### config.mk
export PLATFORM = ihp-sg13g2
export DESIGN_NAME = instr_fetch_unit_flat
export DESIGN_NICKNAME = d
export VERILOG_FILES = /design/src/rtl/instr_fetch_unit_pkg.sv /design/src/rtl/instr_fetch_unit_if.sv /design/src/rtl/instr_fetch_unit_chk.sv /design/src/rtl/instr_fetch_unit_fifo.sv /design/src/rtl/instr_fetch_unit.sv /design/src/flat_wrapper.sv
export SDC_FILE = /design/constraint.sdc
export NUM_CORES = 1
export LEC_CHECK = 0
export ABC_CLOCK_PERIOD_IN_PS = 1550
export BUFFER_PORTS_ARGS = -buffer_cell sg13g2_buf_1
export CORE_ASPECT_RATIO = 0.6
export CORE_UTILIZATION = 57
export CTS_CLUSTER_DIAMETER = 200
export DETAILED_ROUTE_END_ITERATION = 8
export GPL_TIMING_DRIVEN = 0
export HOLD_SLACK_MARGIN = 0.02
export PLACE_DENSITY = 0.82
export SYNTH_ARGS = -nofsm -noshare
export SYNTH_HDL_FRONTEND = slang
export SYNTH_SLANG_ARGS = --single-unit
### constraint.sdc
create_clock -name clk -period 1.55 [get_ports clk]
set_input_delay 0.0775 -clock clk [delete_from_list [all_inputs] [get_ports clk]]
set_output_delay 0.0775 -clock clk [all_outputs]
set_load 0.01 [all_outputs]
### src/rtl/instr_fetch_unit_pkg.sv
// Shared core definitions: datapath widths, base opcodes and the fetch
// buffer entry type used between the fetch unit and the control decoder.
package instr_fetch_unit_pkg;

    localparam int XLEN = 32;
    localparam int ILEN = 32;

    // Major opcodes (inst[6:0]) understood by the control decoder.
    typedef enum logic [6:0] {
        OPC_LUI    = 7'b0110111,
        OPC_AUIPC  = 7'b0010111,
        OPC_JAL    = 7'b1101111,
        OPC_JALR   = 7'b1100111,
        OPC_BRANCH = 7'b1100011,
        OPC_LOAD   = 7'b0000011,
        OPC_STORE  = 7'b0100011,
        OPC_CALCI  = 7'b0010011,
        OPC_CALC   = 7'b0110011
    } opcode_e;

    // One buffered instruction together with the PC it was fetched from.
    typedef struct packed {
        logic [XLEN-1:0] pc;
        logic [ILEN-1:0] inst;
    } fetch_entry_t;

    // Clear the byte offset so every PC names a whole word.
    function automatic logic [XLEN-1:0] word_align(input logic [XLEN-1:0] addr);
        return addr & 32'hFFFF_FFFC;
    endfunction

endpackage

### src/rtl/instr_fetch_unit_if.sv
// Bundles the instruction-memory port, the redirect input and the decoder
// handshake of the fetch unit. The fetch unit uses the master view.
interface instr_fetch_unit_if;
    import instr_fetch_unit_pkg::*;

    logic            imem_req_valid;
    logic            imem_req_ready;
    logic [XLEN-1:0] imem_req_addr;
    logic            imem_resp_valid;
    logic [ILEN-1:0] imem_resp_data;
    logic            redirect_valid;
    logic [XLEN-1:0] redirect_pc;
    logic            inst_valid;
    logic            inst_ready;
    logic [ILEN-1:0] inst;
    logic [XLEN-1:0] inst_pc;
    logic [6:0]      opcode;
    logic [2:0]      funct3;
    logic [6:0]      funct7;

    modport master (
        output imem_req_valid, imem_req_addr,
        input  imem_req_ready, imem_resp_valid, imem_resp_data,
        input  redirect_valid, redirect_pc,
        output inst_valid, inst, inst_pc, opcode, funct3, funct7,
        input  inst_ready
    );

    modport slave (
        input  imem_req_valid, imem_req_addr,
        output imem_req_ready, imem_resp_valid, imem_resp_data,
        output redirect_valid, redirect_pc,
        input  inst_valid, inst, inst_pc, opcode, funct3, funct7,
        output inst_ready
    );

endinterface

### src/rtl/instr_fetch_unit_chk.sv
// Protocol checker for the fetch buffer: the issue credit must always leave a
// slot for every response that is kept.
module instr_fetch_unit_chk (
    input logic clk,
    input logic rst,
    input logic push_i,
    input logic pop_i,
    input logic full_i
);

    a_no_overflow: assert property (@(posedge clk) disable iff (rst)
        !(push_i && full_i && !pop_i));

endmodule

### src/rtl/instr_fetch_unit_fifo.sv
// Small synchronous FIFO of fetched instructions. Push and pop may happen in
// the same cycle, also when full; flush empties it and overrides a push.
module instr_fetch_unit_fifo
    import instr_fetch_unit_pkg::*;
#(
    parameter int DEPTH = 2,
    parameter int CNT_W = $clog2(DEPTH + 1)
) (
    input  logic               clk,
    input  logic               rst,
    input  logic               push_i,
    input  fetch_entry_t       push_data_i,
    input  logic               pop_i,
    input  logic               flush_i,
    output fetch_entry_t       head_o,
    output logic [CNT_W-1:0]   count_o,
    output logic               empty_o,
    output logic               full_o
);

    localparam int PTR_W = (DEPTH > 1) ? $clog2(DEPTH) : 1;
    localparam logic [CNT_W-1:0] DEPTH_C = CNT_W'(DEPTH);
    localparam logic [CNT_W-1:0] CNT_ONE = CNT_W'(1'b1);
    localparam logic [PTR_W-1:0] PTR_ONE = PTR_W'(1'b1);

    fetch_entry_t     mem_q [DEPTH];
    logic [PTR_W-1:0] wr_ptr_q, wr_ptr_d;
    logic [PTR_W-1:0] rd_ptr_q, rd_ptr_d;
    logic [CNT_W-1:0] count_q, count_d;
    logic             do_push_s;
    logic             do_pop_s;

    // Next pointer/count values; a push into a full FIFO only lands with a pop.
    always_comb begin
        wr_ptr_d  = wr_ptr_q;
        rd_ptr_d  = rd_ptr_q;
        count_d   = count_q;
        do_push_s = 1'b0;
        do_pop_s  = 1'b0;
        if (flush_i) begin
            wr_ptr_d = {PTR_W{1'b0}};
            rd_ptr_d = {PTR_W{1'b0}};
            count_d  = {CNT_W{1'b0}};
        end else begin
            do_pop_s  = pop_i && (count_q != {CNT_W{1'b0}});
            do_push_s = push_i && ((count_q != DEPTH_C) || do_pop_s);
            wr_ptr_d  = do_push_s ? (wr_ptr_q + PTR_ONE) : wr_ptr_q;
            rd_ptr_d  = do_pop_s  ? (rd_ptr_q + PTR_ONE) : rd_ptr_q;
            case ({do_push_s, do_pop_s})
                2'b10:   count_d = count_q + CNT_ONE;
                2'b01:   count_d = count_q - CNT_ONE;
                default: count_d = count_q;
            endcase
        end
    end

    // Pointer and occupancy registers.
    always_ff @(posedge clk) begin
        if (rst) begin
            wr_ptr_q <= {PTR_W{1'b0}};
            rd_ptr_q <= {PTR_W{1'b0}};
            count_q  <= {CNT_W{1'b0}};
        end else begin
            wr_ptr_q <= wr_ptr_d;
            rd_ptr_q <= rd_ptr_d;
            count_q  <= count_d;
        end
    end

    // Entry storage; stale contents are never visible because count gates them.
    always_ff @(posedge clk) begin
        if (do_push_s) begin
            mem_q[wr_ptr_q] <= push_data_i;
        end
    end

    assign head_o  = mem_q[rd_ptr_q];
    assign count_o = count_q;
    assign empty_o = (count_q == {CNT_W{1'b0}});
    assign full_o  = (count_q == DEPTH_C);

endmodule

### src/rtl/instr_fetch_unit.sv
// Instruction fetch unit: issues in-order word reads to imem, buffers the
// returned words with their PCs and hands them to the decoder one at a time.
// A redirect discards buffered words and lets in-flight responses drain away.
module instr_fetch_unit
    import instr_fetch_unit_pkg::*;
#(
    parameter logic [XLEN-1:0] RESET_PC = 32'h0000_0000,
    parameter int              DEPTH    = 2
) (
    input logic                clk,
    input logic                rst,
    instr_fetch_unit_if.master bus
);

    localparam int CNT_W = $clog2(DEPTH + 1);
    localparam int SUM_W = CNT_W + 2;
    localparam logic [SUM_W-1:0] DEPTH_SUM = SUM_W'(DEPTH);
    localparam logic [CNT_W-1:0] CNT_ONE   = CNT_W'(1'b1);
    localparam logic [CNT_W-1:0] CNT_ZERO  = {CNT_W{1'b0}};

    logic [XLEN-1:0]  pc_q, pc_d;
    logic [XLEN-1:0]  resp_pc_q, resp_pc_d;
    logic [CNT_W-1:0] inflight_q, inflight_d;
    logic [CNT_W-1:0] drop_cnt_q, drop_cnt_d;

    fetch_entry_t     fifo_head_s;
    fetch_entry_t     push_data_s;
    logic [CNT_W-1:0] fifo_count_s;
    logic             fifo_empty_s;
    logic             fifo_full_s;
    logic [SUM_W-1:0] credit_s;
    logic             req_valid_s;
    logic             req_fire_s;
    logic             resp_keep_s;
    logic             resp_drop_s;
    logic             push_s;
    logic             pop_s;
    logic             inst_valid_s;

    // Handshake decode. Words still to be dropped keep holding issue credit.
    always_comb begin
        credit_s     = {2'b00, inflight_q} + {2'b00, drop_cnt_q} + {2'b00, fifo_count_s};
        req_valid_s  = !rst && !bus.redirect_valid && (credit_s < DEPTH_SUM);
        req_fire_s   = req_valid_s && bus.imem_req_ready;
        resp_keep_s  = bus.imem_resp_valid && (drop_cnt_q == CNT_ZERO);
        resp_drop_s  = bus.imem_resp_valid && (drop_cnt_q != CNT_ZERO);
        push_s       = resp_keep_s && !bus.redirect_valid && !rst;
        inst_valid_s = !fifo_empty_s && !bus.redirect_valid && !rst;
        pop_s        = inst_valid_s && bus.inst_ready;
        push_data_s  = '{pc: resp_pc_q, inst: bus.imem_resp_data};
    end

    // PC and outstanding-request bookkeeping; redirect overrides normal flow.
    always_comb begin
        pc_d       = pc_q;
        resp_pc_d  = resp_pc_q;
        inflight_d = inflight_q;
        drop_cnt_d = drop_cnt_q;
        if (bus.redirect_valid) begin
            pc_d       = word_align(bus.redirect_pc);
            resp_pc_d  = word_align(bus.redirect_pc);
            inflight_d = CNT_ZERO;
            if (bus.imem_resp_valid) begin
                drop_cnt_d = drop_cnt_q + inflight_q - CNT_ONE;
            end else begin
                drop_cnt_d = drop_cnt_q + inflight_q;
            end
        end else begin
            pc_d       = req_fire_s  ? (pc_q + 32'd4) : pc_q;
            resp_pc_d  = resp_keep_s ? (resp_pc_q + 32'd4) : resp_pc_q;
            drop_cnt_d = resp_drop_s ? (drop_cnt_q - CNT_ONE) : drop_cnt_q;
            case ({req_fire_s, resp_keep_s})
                2'b10:   inflight_d = inflight_q + CNT_ONE;
                2'b01:   inflight_d = inflight_q - CNT_ONE;
                default: inflight_d = inflight_q;
            endcase
        end
    end

    // State registers.
    always_ff @(posedge clk) begin
        if (rst) begin
            pc_q       <= RESET_PC;
            resp_pc_q  <= RESET_PC;
            inflight_q <= CNT_ZERO;
            drop_cnt_q <= CNT_ZERO;
        end else begin
            pc_q       <= pc_d;
            resp_pc_q  <= resp_pc_d;
            inflight_q <= inflight_d;
            drop_cnt_q <= drop_cnt_d;
        end
    end

    instr_fetch_unit_fifo #(
        .DEPTH (DEPTH),
        .CNT_W (CNT_W)
    ) u_fifo (
        .clk         (clk),
        .rst         (rst),
        .push_i      (push_s),
        .push_data_i (push_data_s),
        .pop_i       (pop_s),
        .flush_i     (bus.redirect_valid),
        .head_o      (fifo_head_s),
        .count_o     (fifo_count_s),
        .empty_o     (fifo_empty_s),
        .full_o      (fifo_full_s)
    );

    instr_fetch_unit_chk u_chk (
        .clk    (clk),
        .rst    (rst),
        .push_i (push_s),
        .pop_i  (pop_s),
        .full_i (fifo_full_s)
    );

    assign bus.imem_req_valid = req_valid_s;
    assign bus.imem_req_addr  = pc_q;
    assign bus.inst_valid     = inst_valid_s;
    assign bus.inst           = fifo_head_s.inst;
    assign bus.inst_pc        = fifo_head_s.pc;
    assign bus.opcode         = fifo_head_s.inst[6:0];
    assign bus.funct3         = fifo_head_s.inst[14:12];
    assign bus.funct7         = fifo_head_s.inst[31:25];

endmodule
### src/flat_wrapper.sv
// flat-port wrapper written by rule: the top's interface ports become plain ports
module instr_fetch_unit_flat import instr_fetch_unit_pkg::*;
#(
    parameter logic [XLEN-1:0] RESET_PC = 32'h0000_0000,
    parameter int              DEPTH    = 2
)
  (clk, rst, bus_imem_req_valid, bus_imem_req_addr, bus_imem_req_ready, bus_imem_resp_valid, bus_imem_resp_data, bus_redirect_valid, bus_redirect_pc, bus_inst_valid, bus_inst, bus_inst_pc, bus_opcode, bus_funct3, bus_funct7, bus_inst_ready);
  instr_fetch_unit_if bus_i ();
  input logic clk;
  input logic rst;
  output wire logic [$bits(bus_i.imem_req_valid)-1:0] bus_imem_req_valid;
  output wire logic [$bits(bus_i.imem_req_addr)-1:0] bus_imem_req_addr;
  input wire logic [$bits(bus_i.imem_req_ready)-1:0] bus_imem_req_ready;
  input wire logic [$bits(bus_i.imem_resp_valid)-1:0] bus_imem_resp_valid;
  input wire logic [$bits(bus_i.imem_resp_data)-1:0] bus_imem_resp_data;
  input wire logic [$bits(bus_i.redirect_valid)-1:0] bus_redirect_valid;
  input wire logic [$bits(bus_i.redirect_pc)-1:0] bus_redirect_pc;
  output wire logic [$bits(bus_i.inst_valid)-1:0] bus_inst_valid;
  output wire logic [$bits(bus_i.inst)-1:0] bus_inst;
  output wire logic [$bits(bus_i.inst_pc)-1:0] bus_inst_pc;
  output wire logic [$bits(bus_i.opcode)-1:0] bus_opcode;
  output wire logic [$bits(bus_i.funct3)-1:0] bus_funct3;
  output wire logic [$bits(bus_i.funct7)-1:0] bus_funct7;
  input wire logic [$bits(bus_i.inst_ready)-1:0] bus_inst_ready;
  assign bus_imem_req_valid = bus_i.imem_req_valid;
  assign bus_imem_req_addr = bus_i.imem_req_addr;
  assign bus_i.imem_req_ready = bus_imem_req_ready;
  assign bus_i.imem_resp_valid = bus_imem_resp_valid;
  assign bus_i.imem_resp_data = bus_imem_resp_data;
  assign bus_i.redirect_valid = bus_redirect_valid;
  assign bus_i.redirect_pc = bus_redirect_pc;
  assign bus_inst_valid = bus_i.inst_valid;
  assign bus_inst = bus_i.inst;
  assign bus_inst_pc = bus_i.inst_pc;
  assign bus_opcode = bus_i.opcode;
  assign bus_funct3 = bus_i.funct3;
  assign bus_funct7 = bus_i.funct7;
  assign bus_i.inst_ready = bus_inst_ready;
  instr_fetch_unit #(.RESET_PC(RESET_PC), .DEPTH(DEPTH)) u_core (.clk(clk), .rst(rst), .bus(bus_i));
endmodule
== Yosys cells after proc, flatten, opt, wreduce, memory -nomap -nowiden ==
Memory sizes are Yosys's and may differ from the RTL's. A register that Yosys moved wholly into a read port is not among the register bits.
Index checks and enable logic that the tools add are counted.
Storage, ports and cells
  flip-flop bits (word level): 72
  bits in latches: 0
  RAM bits: 128
  memory bits (read-only): 0
  input bits: 70
  output and inout port bits: 115
  word-level logic and storage cells: 69
  memories kept: 1
Memories
  u_core.u_fifo.mem_q: depth 2, bits a word 64, rd ports 1, clocked after Yosys merged registers in 1, write ports 1, RTL line instr_fetch_unit_fifo.sv:26  | fetch_entry_t mem_q [DEPTH];
Cells by class
  add/subtract/negate cells: 13
  multiply operators: 0
  divide/modulo/power cells: 0
  order comparisons: 1
  eq/ne operators: 5
  shifts and indexed selects: 0
  muxes and demuxes: 14
  bitwise operators: 0
  reduce and logical (&&, ||, !) cells: 26
Operator list (number)
  $mux 32: 4
  $add 32x3->32 const B: 2
  $reduce_bool 2->1: 7
  $logic_and 1x1->1: 12
  $pmux 2 s2: 2
  $sub 2x1->2 const B: 4
  $mux 2: 3
  $mux 1: 5
  $add 2x1->2 const B: 2
  $add 4x2->4: 1
  $eq 2x1->1 const B: 2
  $eq 2x2->1 const B: 2
  $logic_not 2->1: 2
  $lt 4x2->1 const B: 1
  $add 2x2->3: 1
  $logic_not 1->1: 3
  $add 1x1->1 const B: 2
  $add 2x2->2: 1
  $ne 2x2->1 const B: 1
  $reduce_or 2->1: 1
  $logic_or 1x1->1: 1

== Depth between registers and ports, before layout ==
Gate-level depths: netlist of the first run.
  depth after elaboration: 11
  gate-level depth with buffers: 9
  gate-level depth less buffers: 6

== By module ==
A second synthesis of the first run with hierarchy kept.
Second synthesis, totals
  cell total of the unflattened synthesis: 928
  area total of the unflattened synthesis: 19138.0 um^2
By module, submodules not included
  instr_fetch_unit_fifo: times used 1, cells an instance 378, area an instance 11022.5 um^2
  instr_fetch_unit: times used 1, cells an instance 550, area an instance 8115.5 um^2

== Worst setup path before layout of the first run ==
No wires, ideal clock.
  path kind: register to register
  from: reg u_core.pc_q[2] (netlist: u_core.bus.imem_req_addr[2])
  to: reg u_core.pc_q[23] (netlist: u_core.bus.imem_req_addr[23])
  setup time: 119 ps
  data arrival time: 1159 ps
  slack: 272 ps
  cell stages (with the launch flop): 9
  path through: dfrbpq_1 buf_8 and4_1 buf_4 and4_1 buf_2 and4_1 mux2_1 or2_1
On the way
  longest elaborated chain between the ends: 3
Ends and longest elaborated chain
  from (decl): RTL line instr_fetch_unit.sv:21  | logic [XLEN-1:0] pc_q, pc_d;
  from (signal assigned): RTL line instr_fetch_unit.sv:88  | pc_q <= pc_d;
  $add 32x3->32: RTL line instr_fetch_unit.sv:69  | pc_d = req_fire_s ? (pc_q + 32'd4) : pc_q;
  $mux 32: RTL line instr_fetch_unit.sv:69
  $mux 32: RTL line instr_fetch_unit.sv:59  | if (bus.redirect_valid) begin
Every way passes these cells. The select of a mux whose other input is x is not followed.
A chain may end at the register's enable or synchronous reset.

== Final worst setup path of the first run ==
  from: reg u_core.resp_pc_q[11]
  to: reg u_core.resp_pc_q[23]
On the way
  longest elaborated chain between the ends: 3
Ends and longest elaborated chain
  from (decl): RTL line instr_fetch_unit.sv:22  | logic [XLEN-1:0] resp_pc_q, resp_pc_d;
  from (signal assigned): RTL line instr_fetch_unit.sv:89  | resp_pc_q <= resp_pc_d;
  $add 32x3->32: RTL line instr_fetch_unit.sv:70  | resp_pc_d = resp_keep_s ? (resp_pc_q + 32'd4) : resp_pc_q;
  $mux 32: RTL line instr_fetch_unit.sv:70
  $mux 32: RTL line instr_fetch_unit.sv:59
Every way passes these cells. The select of a mux whose other input is x is not followed.

==> results.yml, run 1 <==
run_status:
  outcome: "finished, violations left"
  violations: "max-fanout violations, negative setup slack"
power:
  vdd_drop_max_mv: 10.2
  powerDensity_nw_per_um2: 609
  power.total_mw: 14.9
  leakagePower_nw: 633
global_routing:
  antenna_found_initial: 0
  grt_first_pass_wirelength_um: 63100
  grt_max_degree: 17
  grt-ovfl-total: 0
  track_usage_pct: 11.6
  grt_pass1_vias: 8791
sta:
  period_needed_ps: 1560
  setup_violations: 1
  finalCritPeriodShare_pct: 101
  worst_slack_ps: -13.1
  clock_skew_ps: 9.22
  drv_fanout: 1
  slew_viol_final: 0
  max_freq_ghz: 0.640
  worst_hold_slack_ps: 47.2
  rsz0062_at_grt: "true"
  slew_headroom_pct: 86.9
  fin_setup_tns_ps: -13.1
  final_hold_viol_count: 0
  worstMarginPinSlew_ps: 328
logic_synthesis:
  synth_most_common_cell: "mux2_1"
  synth_area_um2: 18400
  yosysTopAreaCell: "dfrbpq_1"
  avgSynthCellArea_um2: 19.5
  synth_common_cells: "mux2_1 (205), dfrbpq_1 (193), buf_1 (72)"
  netlist.area_leader.share_pct: 51.4
  ys_seq_elements: 193
  synth_cell_types: 36
  yosysWarnings: 1
  ys_top_cells_by_area: "dfrbpq_1 (51%), mux2_1 (20%), buf_1 (2.8%)"
  ys.flop_type: "dfrbpq_1"
  syn-instance-count: 944
  yosysSeqAreaShare_pct: 51.4
floorplanning:
  die_area_um2: 46500
  tap_cells: 0
  fp-row-count: 36
  initial_core_util_pct: 58.4
  die_y_um: 174
  io_pins: 185
  fp.dieW_um: 267
  core_area_um2: 31500
setup_path:
  crit_fanout: 8
  worstSetupStartpoint: "u_core.resp_pc_q[11]"
  worstRegToRegCells: 9
  worstSetupPathType: "flip-flop to flip-flop"
  cp-endpoint: "u_core.resp_pc_q[23]"
  cpMostUsedCell: "buf_4"
  r2r-end: "u_core.resp_pc_q[23]"
  worstPathRequired_ps: 1790
  worst_path_dominant_cell_family: "simple AND/OR/NAND/NOR gates"
  crit_arrival_ps: 1800
  endpoint_kind: "flip-flop"
  rr_startpoint: "u_core.resp_pc_q[11]"
  regToRegSetupSlack_ps: -10
  start_kind: "flip-flop"
  path_depth: 9
  cp_num_buf_inv: 4
  slowest_stage: "mux2_1"
  cp_cell_sequence: "buf_1, nand3_1, or3_1, buf_4, buf_4, buf_4, nor4_2, mux2_1, nor3_1"
  max_stage_delay_ps: 220
cells_and_area:
  layout.nets: 1557
  antenna_cells: 0
  seqCellArea_um2: 9470
  final_cells: 1486
  nFillCells: 1235
  multiInputGateArea_um2: 7980
  utilization_pct: 77.4
  final_layout_size_suffix_gt1_share_pct: 10.7
  area_growth_pct: 32.6
detailed_routing:
  wl_metal2_um: 21000
  dr_wl_metal4_um: 1860
  ant_nets: 0
  route.detailed.drc: 0
  first_iter_violations: 631
  drt_pre_antenna_iters: 5
  vias: 8717
  routed_wl_um: 42300
  wl_per_cell_um: 28.5
  via_per_inst: 5.87
  wl_metal3_um: 19400
clock_network:
  numCtsBuffers: 49
  ctsHtreeMaxLevel: 5
  ctsRootBufferMaster: "buf_8"
  cts_tree: "built"
  clk_latency_ps: 370
  numClockSinks: 193
  clk_path_buf_depth: 3
  clk_pin_slew_ps: 30
placement:
  gp_congestion: 0.507
  dp.final_hpwl_um: 32400
  place.port_buffers: 174
  dp.cells: 1368
worst_hold_path:
  hp-class: "primary input to flip-flop"
run:
  drv_cap: 0
## cells in the final DEF (no fill, tap or decap), drive strengths merged, types with 10 or more instances in the layout
cell type and n:
nor3 39, nor4 27, and2 10, dfrbpq 193
nor2 51, tiehi 193, o21ai 35, dlygate4sd3 54
a22oi 15, mux2 205, nand3 23, buf 404
a21oi 55, nand4 28, inv 25, xnor2 17
xor2 13, nand2 27, nor2b 22
## routing by layer
layer,vias up,share of wire (%),track usage [%]
Metal5,-,0.18,0
Metal4,10,4.4,0.196
Metal3,351,46,19.4
Metal2,3981,50,27.8
Metal1,4375,-,-
## report_power, final
group          internal [mW]  switching, mW
Sequential              7.88          0.337
Combinational           1.09          0.948
Clock                   3.06           1.55
Total                   12.0           2.83
## how the worst min path moves through the flow
stage | startpoint | endpoint | slack (ps) | cells after the start
3_5_place_dp | bus_imem_resp_data[22] | u_core.u_fifo.mem_q[0][22] | 280 | 2
2_1_floorplan | bus_redirect_pc[5] | u_core.resp_pc_q[5] | 190 | 2
3_3_place_gp | bus_imem_resp_data[28] | u_core.u_fifo.mem_q[0][28] | 280 | 2
4_1_cts | bus_redirect_pc[15] | u_core.resp_pc_q[15] | 20 | 3
6_report | bus_redirect_pc[15] | u_core.bus.imem_req_addr[15] | 50 | 3
5_1_grt | bus_redirect_pc[14] | u_core.bus.imem_req_addr[14] | 40 | 3
## metrics by stage
stage               setup slack (ps)  cell area, µm²
floorplan                        272           19800
global placement                32.9           21100
detailed placement              -121           21500
CTS                            0.329           23900
global route                   -99.5           24400
finish                         -13.1           24400
## timing repair
item | CTS | global route
resized for setup | 22 | 58
setup endpoints to repair | 128 | 150
hold endpoints to repair | 104 | 0
hold buffers | 54 | 0
pin swaps | 1 | 10
setup buffers | 3 | 14
## state kept, by name, summed over array words and instances, names as in the netlist, named ones only
register                  flops
u_core.u_fifo.count_o         2
u_core.u_fifo.wr_ptr_q        1
u_core.u_fifo.rd_ptr_q        1
u_core.u_fifo.mem_q         124
u_core.inflight_q             2
u_core.bus.imem_req_addr     30
u_core.drop_cnt_q             2
u_core.resp_pc_q             30
## kinds of logic after synthesis
family / share of synthesized area [%]
and+or+nand+nor: 13.5
DFF: 51.4
muxes: 20.2
buffers and inverters: 6.33
AOI/OAI and AO/OA: 6.09
other: 0.0790
xor gates and xnor gates: 2.37
## worst register-to-register path, stage delays in order (launching register included)
cell and delay [ps]:
dfrbpq_1 170, buf_1 130, nand3_1 170, or3_1 190
buf_4 110, buf_4 90, buf_4 110, nor4_2 150
mux2_1 220, nor3_1 100
## area by class of cell
cell class	instances	share of cell area, %
plain buffers	109	4.24
flip-flops and latches	193	38.8
clock inverters	1	0.0223
multi-input cells	613	32.7
inverters	24	0.558
clock buffers	49	6.17
repair buffers	300	11.6
tie cells	197	5.86
(Power assumes the default switching activity.)
==> run 2: changes to the inputs <==
--- a/config.mk
+++ b/config.mk
@@ -6,14 +6,14 @@
 export NUM_CORES = 1
 export LEC_CHECK = 0
 export ABC_CLOCK_PERIOD_IN_PS = 1550
-export BUFFER_PORTS_ARGS = -buffer_cell sg13g2_buf_1
 export CORE_ASPECT_RATIO = 0.6
-export CORE_UTILIZATION = 57
+export CORE_UTILIZATION = 60
 export CTS_CLUSTER_DIAMETER = 200
 export DETAILED_ROUTE_END_ITERATION = 8
+export DONT_BUFFER_PORTS = 1
 export GPL_TIMING_DRIVEN = 0
 export HOLD_SLACK_MARGIN = 0.02
-export PLACE_DENSITY = 0.82
+export PLACE_DENSITY = 0.79
 export SYNTH_ARGS = -nofsm -noshare
 export SYNTH_HDL_FRONTEND = slang
 export SYNTH_SLANG_ARGS = --single-unit
==> run 2 against run 1 <==
The flow finishes with violations (max-fanout violations). Die area is 4.2% lower. Cell count is 11% lower. Clock power hardly changed. Global-route usage is 0.39 points higher. Routed wire length is 1.8% lower. Sequential cell count stayed put. Clock skew is 12 ps higher. Setup slack better by 18 ps. Fmax is 1.2% higher. Count of clock-buffer cells in the layout stayed put.
==> results.yml, run 2 (synthesis gave the netlist of run 1 again) <==
worst_hold_path:
  hp-class: "primary input to flip-flop"
clock_network:
  numClockSinks: 193
  clk_latency_ps: 380
  cts_tree: "built"
  ctsHtreeMaxLevel: 5
  numCtsBuffers: 49
  clk_pin_slew_ps: 30
  clk_path_buf_depth: 3
  ctsRootBufferMaster: "buf_8"
detailed_routing:
  routed_wl_um: 41500
  ant_nets: 0
  first_iter_violations: 694
  top_layer_used: "Metal5"
  wl_metal3_um: 18200
  vias: 8264
  wl_metal2_um: 20900
  via_per_inst: 6.22
  drt_pre_antenna_iters: 5
  route.detailed.drc: 0
  wl_per_cell_um: 31.3
  dr_wl_metal4_um: 2180
placement:
  place_area_um2: 20200
  place.port_buffers: 0
  dp.final_hpwl_um: 30700
  gp_congestion: 0.525
power:
  leakagePower_nw: 602
  vdd_drop_max_mv: 10.0
  powerDensity_nw_per_um2: 625
setup_path:
  crit_fanout: 8
  max_stage_delay_ps: 220
  worstPathRequired_ps: 1780
  cp_cell_sequence: "buf_4, nand2b_2, or3_1, buf_4, buf_2, buf_2, nor4_1, xnor2_1, a21oi_1"
  crit_arrival_ps: 1780
  slowest_stage: "nor4_1"
  endpoint_kind: "flip-flop"
  worstSetupPathType: "flip-flop to flip-flop"
  start_kind: "flip-flop"
global_routing:
  track_usage_pct: 12.0
  grt_pass1_vias: 8491
  antenna_found_initial: 0
  grt_first_pass_wirelength_um: 61800
  grt-ovfl-total: 0
  grt_max_degree: 17
floorplanning:
  tap_cells: 0
  fp.dieW_um: 261
  fp-row-count: 35
  core_area_um2: 29800
  io_pins: 185
  die_area_um2: 44500
  initial_core_util_pct: 61.6
  die_y_um: 171
sta:
  slew_viol_final: 0
  drv_fanout: 1
  setup_violations: 0
  worstMarginPinSlew_ps: 318
  rsz0062_at_grt: "true"
  fin_setup_tns_ps: 0
  clock_skew_ps: 21.1
  max_freq_ghz: 0.647
  period_needed_ps: 1540
  slew_headroom_pct: 87.3
  final_hold_viol_count: 0
  finalCritPeriodShare_pct: 99.7
  worst_hold_slack_ps: 80.4
cells_and_area:
  largest_reg_flops: 124
  utilization_pct: 78.1
  final_layout_size_suffix_gt1_share_pct: 11.2
  design_area_um2: 23300
  nFillCells: 1097
  largest-register: "u_core.u_fifo.mem_q"
  layout_common_cells: "mux2_1 (205), tiehi (193), dfrbpq_1 (186), buf_1 (118), dlygate4sd3_1 (64)"
  area_growth_pct: 26.8
  antenna_cells: 0
  final_common_cell: "mux2_1"
  layout.nets: 1399
run:
  drv_cap: 0
run_status:
  outcome: "finished, violations left"
  violations: "max-fanout violations"
-- run 2: worst max-delay path: cells and delay by family (launching register included) --
family | cells | cell delay [ps]
compound gates | 1 | 110
simple gates | 3 | 540
buf+inv | 4 | 430
xor+xnor | 1 | 150
flops | 1 | 170
-- run 2: stage by stage --
step	setup WS (ps)	total power [mW]	cells
5_1_grt	-62.0	15.0	1328
4_1_cts	-14.5	14.6	1315
3_3_place_gp	25.7	9.74	1139
6_report	5.42	14.6	1328
3_5_place_dp	-179	9.84	1194
2_1_floorplan	272	9.39	1139
-- run 2: path summary, 6_finish.rpt --
path / slack, ps / start / depth (start not counted) / end
worst max-delay path: 5 / u_core.drop_cnt_q[0] / 9 / u_core.resp_pc_q[19]
worst min-delay path: 80 / bus_redirect_valid / 4 / u_core.u_fifo.wr_ptr_q
worst max register to register: 5 / u_core.drop_cnt_q[0] / 9 / u_core.resp_pc_q[19]
worst min register to register: 310 / u_core.u_fifo.mem_q[0][29] / 1 / u_core.u_fifo.mem_q[0][29]
-- run 2: layout make-up --
cell class / count / area [µm²] / area share, %
multi-input combinational: 613 / 7930 / 34.0
clock buffer: 49 / 1500 / 6.45
sequential: 193 / 9470 / 40.6
tie: 197 / 1430 / 6.13
inverter: 24 / 136 / 0.584
timing repair buffer: 140 / 1770 / 7.61
buffer: 111 / 1070 / 4.57
clock inverter: 1 / 5.44 / 0.0234
-- run 2: where the power goes --
group	switching (mW)	internal, mW	total [mW]
Sequential	0.344	7.87	8.22
Clock	1.55	3.06	4.62
Combinational	0.840	0.897	1.74
Total	2.73	11.8	14.6
-- run 2: what timing repair did --
action,CTS,global route
setup endpoints to repair,126,139
endpoints found under the hold margin,128,0
setup buffers,8,13
pin swaps,1,12
hold buffers,64,0
gates resized for setup,19,54
-- run 2: per-layer routing --
| layer | GRT usage [%] | vias to the layer above |
|---|---|---|
| Metal1 | - | 4065 |
| Metal2 | 29.5 | 3801 |
| Metal3 | 19.3 | 372 |
| Metal4 | 0.511 | 26 |
| Metal5 | 0 | - |
